## config.mk

```make
export PLATFORM = ihp-sg13g2
export DESIGN_NAME = uart_channel_link
export DESIGN_NICKNAME = d
export VERILOG_FILES = /design/src/rtl/uart_channel_link.sv
export SDC_FILE = /design/constraint.sdc
export NUM_CORES = 1
export LEC_CHECK = 0
export BUFFER_PORTS_ARGS = -buffer_cell sg13g2_buf_2
export CAP_MARGIN = 0
export CORE_MARGIN = 24
export CORE_UTILIZATION = 40
export DETAILED_ROUTE_END_ITERATION = 8
export PLACE_DENSITY = 0.69
export SLEW_MARGIN = 5
export SYNTH_ARGS = -nofsm -noshare
export SYNTH_HDL_FRONTEND = slang
export SYNTH_SLANG_ARGS = --single-unit
```

## constraint.sdc

```tcl
create_clock -name clk -period 3.2 [get_ports clk]
set_clock_uncertainty 0.1 [all_clocks]
set_input_delay 0.32 -clock clk [delete_from_list [all_inputs] [get_ports clk]]
set_output_delay 0.32 -clock clk [all_outputs]
set_load 0.1 [all_outputs]
```

## src/rtl/uart_channel_link.sv

```systemverilog
// 16-bit word UART channel: TX sends a word as two 8E1 frames (low byte first),
// RX reassembles two frames into a word with parity and framing checks.
module uart_channel_link #(
  parameter int unsigned CLK_FREQ_HZ = 50000000,
  parameter int unsigned OVERSAMPLE  = 16
) (
  input  logic        clk,
  input  logic        reset,
  input  logic [2:0]  baud_select,
  input  logic [15:0] data_in,
  input  logic        transfer_data,
  input  logic        RX_EN,
  input  logic        RxD,
  output logic        TxD,
  output logic        tx_busy,
  output logic [15:0] data_out,
  output logic        rx_valid,
  output logic        rx_error
);

  localparam int unsigned DW = 16;
  localparam int unsigned TW = $clog2(OVERSAMPLE);
  localparam logic [TW-1:0] TICK_LAST = TW'(OVERSAMPLE - 1);
  localparam logic [TW-1:0] TICK_HALF = TW'(OVERSAMPLE / 2 - 1);

  function automatic int unsigned div_for(input int unsigned baud);
    return (CLK_FREQ_HZ + (OVERSAMPLE * baud) / 2) / (OVERSAMPLE * baud);
  endfunction

  localparam logic [DW-1:0] DIV_LAST_0 = DW'(div_for(300) - 1);
  localparam logic [DW-1:0] DIV_LAST_1 = DW'(div_for(1200) - 1);
  localparam logic [DW-1:0] DIV_LAST_2 = DW'(div_for(4800) - 1);
  localparam logic [DW-1:0] DIV_LAST_3 = DW'(div_for(9600) - 1);
  localparam logic [DW-1:0] DIV_LAST_4 = DW'(div_for(19200) - 1);
  localparam logic [DW-1:0] DIV_LAST_5 = DW'(div_for(38400) - 1);
  localparam logic [DW-1:0] DIV_LAST_6 = DW'(div_for(57600) - 1);
  localparam logic [DW-1:0] DIV_LAST_7 = DW'(div_for(115200) - 1);

  logic [DW-1:0] div_last;

  always_comb begin
    case (baud_select)
      3'd0:    div_last = DIV_LAST_0;
      3'd1:    div_last = DIV_LAST_1;
      3'd2:    div_last = DIV_LAST_2;
      3'd3:    div_last = DIV_LAST_3;
      3'd4:    div_last = DIV_LAST_4;
      3'd5:    div_last = DIV_LAST_5;
      3'd6:    div_last = DIV_LAST_6;
      default: div_last = DIV_LAST_7;
    endcase
  end

  // ---------------------------------------------------------------- transmit
  typedef enum logic [2:0] {TX_IDLE, TX_START, TX_DATA, TX_PARITY, TX_STOP} tx_state_t;

  tx_state_t     tx_state, tx_state_n;
  logic [DW-1:0] tx_div, tx_div_n;
  logic [TW-1:0] tx_tick, tx_tick_n;
  logic [2:0]    tx_bit, tx_bit_n;
  logic          tx_byte, tx_byte_n;
  logic [15:0]   tx_word, tx_word_n;
  logic          txd_n, tx_busy_n;
  logic          trig_q1, trig_q2, trig_rise;
  logic          tx_tick_en, tx_bit_done;
  logic [7:0]    tx_cur;

  always_ff @(posedge clk or negedge reset) begin
    if (!reset) begin
      trig_q1  <= 1'b0;
      trig_q2  <= 1'b0;
      tx_state <= TX_IDLE;
      tx_div   <= '0;
      tx_tick  <= '0;
      tx_bit   <= '0;
      tx_byte  <= 1'b0;
      tx_word  <= '0;
      TxD      <= 1'b1;
      tx_busy  <= 1'b0;
    end else begin
      trig_q1  <= transfer_data;
      trig_q2  <= trig_q1;
      tx_state <= tx_state_n;
      tx_div   <= tx_div_n;
      tx_tick  <= tx_tick_n;
      tx_bit   <= tx_bit_n;
      tx_byte  <= tx_byte_n;
      tx_word  <= tx_word_n;
      TxD      <= txd_n;
      tx_busy  <= tx_busy_n;
    end
  end

  always_comb begin
    trig_rise   = trig_q1 & ~trig_q2;
    tx_tick_en  = (tx_div == div_last);
    tx_bit_done = tx_tick_en && (tx_tick == TICK_LAST);
    tx_state_n  = tx_state;
    tx_div_n    = tx_tick_en ? '0 : tx_div + 1'b1;
    tx_tick_n   = tx_tick_en ? tx_tick + 1'b1 : tx_tick;
    tx_bit_n    = tx_bit;
    tx_byte_n   = tx_byte;
    tx_word_n   = tx_word;
    tx_busy_n   = tx_busy;
    if (tx_bit_done) tx_tick_n = '0;
    case (tx_state)
      TX_IDLE: begin
        tx_div_n  = '0;
        tx_tick_n = '0;
        if (trig_rise) begin
          tx_state_n = TX_START;
          tx_word_n  = data_in;
          tx_byte_n  = 1'b0;
          tx_busy_n  = 1'b1;
        end
      end
      TX_START: if (tx_bit_done) begin
        tx_state_n = TX_DATA;
        tx_bit_n   = '0;
      end
      TX_DATA: if (tx_bit_done) begin
        if (tx_bit == 3'd7) tx_state_n = TX_PARITY;
        else                tx_bit_n   = tx_bit + 1'b1;
      end
      TX_PARITY: if (tx_bit_done) tx_state_n = TX_STOP;
      TX_STOP: if (tx_bit_done) begin
        if (!tx_byte) begin
          tx_state_n = TX_START;
          tx_byte_n  = 1'b1;
        end else begin
          tx_state_n = TX_IDLE;
          tx_busy_n  = 1'b0;
        end
      end
      default: tx_state_n = TX_IDLE;
    endcase
    // TxD is registered from the next-state view so the line changes with the state
    tx_cur = tx_byte_n ? tx_word_n[15:8] : tx_word_n[7:0];
    case (tx_state_n)
      TX_START:  txd_n = 1'b0;
      TX_DATA:   txd_n = tx_cur[tx_bit_n];
      TX_PARITY: txd_n = ^tx_cur;
      default:   txd_n = 1'b1;
    endcase
  end

  // ----------------------------------------------------------------- receive
  typedef enum logic [2:0] {RX_IDLE, RX_START, RX_DATA, RX_PARITY, RX_STOP} rx_state_t;

  rx_state_t     rx_state, rx_state_n;
  logic          rx_s1, rx_sync, rx_prev, rx_fall;
  logic [DW-1:0] rx_div, rx_div_n;
  logic [TW-1:0] rx_tick, rx_tick_n;
  logic [2:0]    rx_bit, rx_bit_n;
  logic          rx_byte, rx_byte_n;
  logic [7:0]    rx_shift, rx_shift_n;
  logic [7:0]    rx_low, rx_low_n;
  logic          rx_par, rx_par_n;
  logic [15:0]   data_out_n;
  logic          rx_valid_n, rx_error_n;
  logic          rx_tick_en, rx_mid;

  always_ff @(posedge clk or negedge reset) begin
    if (!reset) begin
      rx_s1    <= 1'b1;
      rx_sync  <= 1'b1;
      rx_prev  <= 1'b1;
      rx_state <= RX_IDLE;
      rx_div   <= '0;
      rx_tick  <= '0;
      rx_bit   <= '0;
      rx_byte  <= 1'b0;
      rx_shift <= '0;
      rx_low   <= '0;
      rx_par   <= 1'b0;
      data_out <= '0;
      rx_valid <= 1'b0;
      rx_error <= 1'b0;
    end else begin
      rx_s1    <= RxD;
      rx_sync  <= rx_s1;
      rx_prev  <= rx_sync;
      rx_state <= rx_state_n;
      rx_div   <= rx_div_n;
      rx_tick  <= rx_tick_n;
      rx_bit   <= rx_bit_n;
      rx_byte  <= rx_byte_n;
      rx_shift <= rx_shift_n;
      rx_low   <= rx_low_n;
      rx_par   <= rx_par_n;
      data_out <= data_out_n;
      rx_valid <= rx_valid_n;
      rx_error <= rx_error_n;
    end
  end

  always_comb begin
    rx_fall    = rx_prev & ~rx_sync;
    rx_tick_en = (rx_div == div_last);
    rx_mid     = rx_tick_en && (rx_tick == TICK_LAST);
    rx_state_n = rx_state;
    rx_div_n   = rx_tick_en ? '0 : rx_div + 1'b1;
    rx_tick_n  = rx_tick_en ? rx_tick + 1'b1 : rx_tick;
    rx_bit_n   = rx_bit;
    rx_byte_n  = rx_byte;
    rx_shift_n = rx_shift;
    rx_low_n   = rx_low;
    rx_par_n   = rx_par;
    data_out_n = data_out;
    rx_valid_n = 1'b0;
    rx_error_n = 1'b0;
    case (rx_state)
      RX_IDLE: begin
        rx_div_n  = '0;
        rx_tick_n = '0;
        if (rx_fall) rx_state_n = RX_START;
      end
      // Half a bit after the falling edge; later samples land one full bit apart
      RX_START: if (rx_tick_en && rx_tick == TICK_HALF) begin
        rx_tick_n = '0;
        if (rx_sync) rx_state_n = RX_IDLE;
        else begin
          rx_state_n = RX_DATA;
          rx_bit_n   = '0;
        end
      end
      RX_DATA: if (rx_mid) begin
        rx_shift_n = {rx_sync, rx_shift[7:1]};
        if (rx_bit == 3'd7) rx_state_n = RX_PARITY;
        else                rx_bit_n   = rx_bit + 1'b1;
      end
      RX_PARITY: if (rx_mid) begin
        rx_par_n   = rx_sync;
        rx_state_n = RX_STOP;
      end
      RX_STOP: if (rx_mid) begin
        rx_state_n = RX_IDLE;
        if ((rx_par != ^rx_shift) || !rx_sync) begin
          rx_error_n = 1'b1;
          rx_byte_n  = 1'b0;
        end else if (!rx_byte) begin
          rx_low_n  = rx_shift;
          rx_byte_n = 1'b1;
        end else begin
          data_out_n = {rx_shift, rx_low};
          rx_valid_n = 1'b1;
          rx_byte_n  = 1'b0;
        end
      end
      default: rx_state_n = RX_IDLE;
    endcase
    if (!RX_EN) begin
      rx_state_n = RX_IDLE;
      rx_byte_n  = 1'b0;
      rx_div_n   = '0;
      rx_tick_n  = '0;
      data_out_n = data_out;
      rx_valid_n = 1'b0;
      rx_error_n = 1'b0;
    end
  end

endmodule

```

======== Yosys cells after proc, flatten, opt, wreduce, memory -nomap -nowiden ========
Cells that the tools add are included.
cells by class
  add/subtract/negate cells ............... 6
  magnitude comparators ................... 1
  equality and inequality tests ........... 40
  multiplexer cells ....................... 66
  bitwise operators ....................... 6
  reduce and logical (&&, ||, !) cells .... 21
operators by type and width
  operator                                       count
  two-way mux 16 bit                             7
  case mux 14 bit (7 select lines)               1
  two-way mux 3 bit                              20
  adder 16 x 1 -> 16 bit, second input constant  2
  == test 16 bit                                 2
  case mux 3 bit (5 select lines)                2
  == test 3 x 2 -> 1 bit, second input constant  8
  two-way mux 4 bit                              6
  == test 3 bit, second input constant           7
  two-way mux 1 bit                              21
  != test 3 bit, second input constant           6
  parity 8 bit                                   2
  != test 2 bit, second input constant           7
  == test 3 x 1 -> 1 bit, second input constant  4
  case mux 3 bit (2 select lines)                2
  AND reduction 5 bit                            2
  logical NOT 3 bit                              3
  adder 4 x 1 -> 4 bit, second input constant    2
  == test 4 bit, second input constant           2
  two-way mux 8 bit                              1
  case mux 4 bit (2 select lines)                1
  AND reduction 4 bit                            2
  adder 3 x 1 -> 3 bit, second input constant    2
  AND reduction 2 bit                            3
  16 further kinds                               25
storage, ports and cells
  register bits after elaboration ......... 112
  bits of input ports ..................... 24
  logic and storage cells ................. 164

======== Depth between registers and ports, before layout ========
  depth after elaboration ................. 10
  depth in mapped cells ................... 16
  gate-level depth less buffers ........... 11

======== Worst setup path after synthesis ========
No wires, ideal clock.
  path kind ............................... input-to-reg
  start ................................... input port baud_select[0]
  end ..................................... register TxD
  data arrival time ....................... 1.811 ns
  slack ................................... 1.155 ns
  stages on the path ...................... 14
  cells stage by stage .................... buf_8 -> buf_8 -> xnor2_1 -> or2_1 -> a21o_1 -> nor3_1 -> nand3_1 -> buf_4 -> o21ai_1 -> buf_8 -> mux2_1 -> mux2_1 -> a221oi_1 -> a221oi_1
on the way
  longest elaborated chain between the ends .. 10
  elaborated cells on any way between the ends .. 28
  those cells by class .................... eq/ne (10); mux (15); reduce/logical (3)
RTL lines
  item                                     line  text
  start: declaration                       9     input logic [2:0] baud_select,
  == test 3 bit (tied with other cells)    42    case (baud_select)
  case mux 14 bit (7 select lines) (*)     42
  == test 16 bit (*)                       96    tx_tick_en = (tx_div == div_last);
  logical AND 1 bit (*)                    97    tx_bit_done = tx_tick_en && (tx_tick == TICK_LAST);
  two-way mux 1 bit (*)                    126   TX_STOP: if (tx_bit_done) begin
  case mux 1 bit (2 select lines) (*)      106   case (tx_state)
  via tx_byte_n                            61    logic tx_byte, tx_byte_n;
  two-way mux 8 bit (*)                    138   tx_cur = tx_byte_n ? tx_word_n[15:8] : tx_word_n[7:0];
  binary-select mux 1 bit (select 3 bit)   141   TX_DATA: txd_n = tx_cur[tx_bit_n];
  two-way mux 1 bit (not written as such)  141
  case mux 1 bit (3 select lines) (*)      139   case (tx_state_n)
  end signal: assignment                   89    TxD <= txd_n;
  end: declaration                         14    output logic TxD,
The timed path passes the listed nets; every way through them passes the cells marked *. The select of a mux whose other input is x is not followed.
A chain may end at the register's enable or synchronous reset.

======== Final worst setup path ========
  start ................................... input port baud_select[0]
  end ..................................... register data_out[3]
on the way
  longest elaborated chain between the ends .. 5
  elaborated cells on any way between the ends .. 11
  those cells by class .................... eq/ne (7); mux (1); reduce/logical (3)
RTL lines
  item                                   line  text
  == test 3 bit (tied with other cells)  42
  case mux 14 bit (7 select lines) (*)   42
  == test 16 bit (*)                     199   rx_tick_en = (rx_div == div_last);
  logical AND 1 bit (*)                  200   rx_mid = rx_tick_en && (rx_tick == TICK_LAST);
  AND reduction 5 bit (no line) (*)      n/a
  end signal: assignment                 191   data_out <= data_out_n;
  end: declaration                       16    output logic [15:0] data_out,
Mark *: on every way between the ends. The rest lies on a longest branch, timed or not.

==> qor.txt <==
DIE
----------------------------------------------------------------------------------
Die outline area ....................................................    46300 um2
Std-Cell Core Area ..................................................    27200 um2
Top-level I/O count .................................................           44
Placement Rows ......................................................           43
Initial Util ........................................................        41.2%
Die Ht ..............................................................       215 um
Number of tap instances .............................................            0
Floorplan die width .................................................       215 um

SETUP PATH
----------------------------------------------------------------------------------
Arrival time reported for the critical path endpoint ................      2.51 ns
Cell breakdown of the critical path ................................. buf_2 -> buf_1 -> mux2_1 -> xor2_1 -> nand4_1 -> nor3_1 -> nand3b_1 -> nor2_2 -> and2_1 -> nand4_1 -> buf_4 -> mux2_1
Worst setup EP type .................................................         flop
Kind of start point of the critical path ............................   input port
CP Class ............................................................    in -> reg
Critical Path Fanout Max ............................................            8
Maximum cell stage delay along the critical path ....................      0.42 ns
Reg-to-reg endpoint .................................................  data_out[3]
Register-to-register setup slack ....................................      0.79 ns
Depth of the worst register-to-register path ........................           11
Critical path data required time ....................................      3.28 ns
Worst reg2reg startpoint ............................................    rx_div[4]
Cell with the largest stage delay on the worst path .................      nand4_1

SYNTH
----------------------------------------------------------------------------------
Total of flip-flops plus latches after synthesis ....................          112
Synth Flop Type .....................................................     dfrbpq_1
Post-synthesis cell area ............................................    11200 um2
Ranking of synthesized cells by instance count ...................... 112 x dfrbpq_1, 68 x nor2_1, 63 x mux2_1
Synth Warn # ........................................................            1
Largest area contributor in the synthesized netlist .................     dfrbpq_1
Top-area cell type share of the netlist area ........................        49.1%
Main area contributors after synthesis .............................. dfrbpq_1 49%, mux2_1 10%, xnor2_1 7.3%
Mapped Nets .........................................................          649
Leading cell type by number of instances after synthesis ............     dfrbpq_1
Sequential cell area fraction in the yosys report ...................        49.1%
Syn avg cell area ...................................................     17.9 um2
Synth cell types ....................................................           33
Cell count after synthesis ..........................................          625

FINISH
----------------------------------------------------------------------------------
Post-route standard cell area excluding fillers .....................    12100 um2
Number of fill cells in the layout ..................................         1576
Sequential cell area ................................................     5490 um2
Share of final-layout standard cells stronger than drive strength 1 .        9.75%
Area added between synthesis and finish .............................        8.00%
Total number of nets in the final design ............................          713
Antenna diode instance count ........................................            0
Number of non-filler instances in the completed layout ..............          687
Area of combinational cells with multiple inputs ....................     4840 um2
Post-route core utilization .........................................        44.5%

ROUTING
----------------------------------------------------------------------------------
Total via count in the routed design ................................         4295
Post-detailed-route via-to-cell ratio ...............................         6.25
Sum of routed wire segments on Metal2 ...............................      9300 um
Post-route antenna net violation count ..............................            0
Count of TritonRoute iterations in the first routing pass ...........            4
Starting DRT DRC Count ..............................................          138
Total wirelength of the detailed-routed design ......................     17200 um
Wire length on Metal4 ...............................................       280 um
DRC Markers .........................................................            0
Routed length on Metal3 .............................................      7630 um
Detailed-route wire length per cell .................................      25.1 um

GLOBAL ROUTING
----------------------------------------------------------------------------------
Total global routing overflow .......................................            0
Vias in the first global route ......................................         4530
Antenna violations before repair ....................................            0
First-pass GRT wire length ..........................................     28300 um
Pin count of the biggest net entering global routing ................           17
Overall global routing resource usage ...............................        5.22%

STA
----------------------------------------------------------------------------------
Fin. max-slew vios ..................................................            0
Shortest period the worst path allows ...............................      2.43 ns
Pins over their fanout limit ........................................            1
F_max ...............................................................      412 MHz
Ratio of final minimum period to clock period .......................        75.9%
Min Hold Slack ......................................................    0.0344 ns
Number of endpoints with negative hold slack in the final report ....            0
Transition time at the pin with the least slew margin ...............     0.466 ns
# setup viols final .................................................            0
Setup TNS after final layout ........................................         0 ns
RSZ-0062 raised after global routing ................................        false
Rel. slew slack .....................................................        81.4%

CLOCK TREE
----------------------------------------------------------------------------------
Maximum buffer depth of the clock tree ..............................            2
Resized cells post-CTS ..............................................            0
CTS clk-pin slew, worst paths .......................................      0.03 ns
Root cell of the clock tree .........................................        buf_8
CTS tree ............................................................         done
Later-pin clock latency in the skew report ..........................      0.30 ns
Inserted Clock Buffers ..............................................           17
H-Tree Level Count ..................................................            4
Clock net sink count ................................................          112

PLACED DESIGN
----------------------------------------------------------------------------------
Post-DP HPWL ........................................................     13300 um
Buffers added on ports ..............................................           43
Cell total after placement ..........................................          669
Final Wtd Congestion ................................................        0.498
Placed instance area ................................................    11300 um2

RUN STATUS
----------------------------------------------------------------------------------
Violated checks ..................................................... max-fanout violations
Status .............................................................. finished with violations

POWER
----------------------------------------------------------------------------------
Leakage power of the design .........................................      1010 nW
Cell Pwr Density ....................................................   263 nW/um2
Max IR drop VDD .....................................................      3.06 mV

MIN PATH
----------------------------------------------------------------------------------
Hold-critical path endpoint .........................................        rx_s1
Source of the worst hold timing path ................................          RxD
Cell count of the worst hold path ...................................            2
Path class of the lowest-slack min-delay path .......................    in -> reg

FLOW RUN
----------------------------------------------------------------------------------
Max-capacitance violation count .....................................            0

[area by class of cell]
cell class,count,area share (%)
Multi-Input combinational cell,423,40.1
Sequential cell,112,45.5
Clock buffer,17,6.21
Inverter,45,2.04
Timing Repair Buffer,90,6.19
[power by group]
| part | switching (mW) | total (mW) | internal, mW |
|---|---|---|---|
| Combinational | 0.0898 | 0.151 | 0.0607 |
| Sequential | 0.00636 | 1.89 | 1.89 |
| Clock | 0.375 | 1.12 | 0.748 |
| Total | 0.472 | 3.17 | 2.70 |
[worst max-delay path, delay by kind of cell]
family	cells	cell delay, ns
and+or+nand+nor	6	1.23
xor gates and xnor gates	1	0.14
buffers and inverters	3	0.51
muxes	2	0.30
[cell families after synthesis]
kind of cell / count (synthesis) / synth area share [%]
buf+inv: 90 / 7.60
compound gates: 72 / 6.48
mux: 63 / 10.2
flops: 112 / 49.1
simple gates: 212 / 16.7
xor+xnor: 76 / 9.87
[worst max-delay path by stage]
| stage | startpoint | endpoint | depth (start not counted) |
|---|---|---|---|
| 2_1_floorplan | baud_select[0] | TxD | 14 |
| 3_3_place_gp | baud_select[0] | data_out[7] | 12 |
| 3_5_place_dp | baud_select[0] | data_out[10] | 12 |
| 4_1_cts | rx_div[4] | data_out[7] | 11 |
| 5_1_grt | rx_div[4] | data_out[7] | 12 |
| 6_report | baud_select[0] | data_out[3] | 12 |
[per-stage QoR]
stage | worst slack, ns | total power [mW]
after CTS | 0.776 | 3.19
final | 0.771 | 3.17
after floorplan | 1.16 | 2.02
after global placement | 0.568 | 2.06
after global routing | 0.559 | 3.25
after detailed placement | 0.474 | 2.06
[per-layer routing]
metal   GRT usage (%)  part of all wire [%]
Metal5              0                     0
Metal4              0                   1.6
Metal3           8.52                    44
Metal2           12.8                    54
[layout by cell type (no fill, tap or decap), drive strengths merged, types with 10 or more instances in the layout]
cell and instances:
nand2b 14, o21ai 20, nand3 20, inv 45, nor2b 16, dfrbpq 112, and2 10, xnor2 56
a21oi 32, mux2 63, xor2 20, buf 106, nor2 70, nand2 28, nor3 18
[sequential cells by signal (all words and copies together) (netlist names)]
signal,flops
rx_valid,1
rx_state,3
rx_sync,1
rx_par,1
rx_s1,1
tx_div,16
rx_div,16
tx_tick,4
rx_byte,1
tx_byte,1
rx_bit,3
tx_bit,3
rx_shift,8
tx_busy,1
TxD,1
data_out,16
trig_q2,1
rx_prev,1
rx_tick,4
trig_q1,1
rx_error,1
tx_state,3
tx_word,16
rx_low,8
[repair_timing]
action / in CTS / in global routing
endpoints found under the hold margin: 1 / 0
setup buffers: 0 / 0
hold buffers: 1 / 0
No activity file was read; power rests on OpenSTA's default activity.
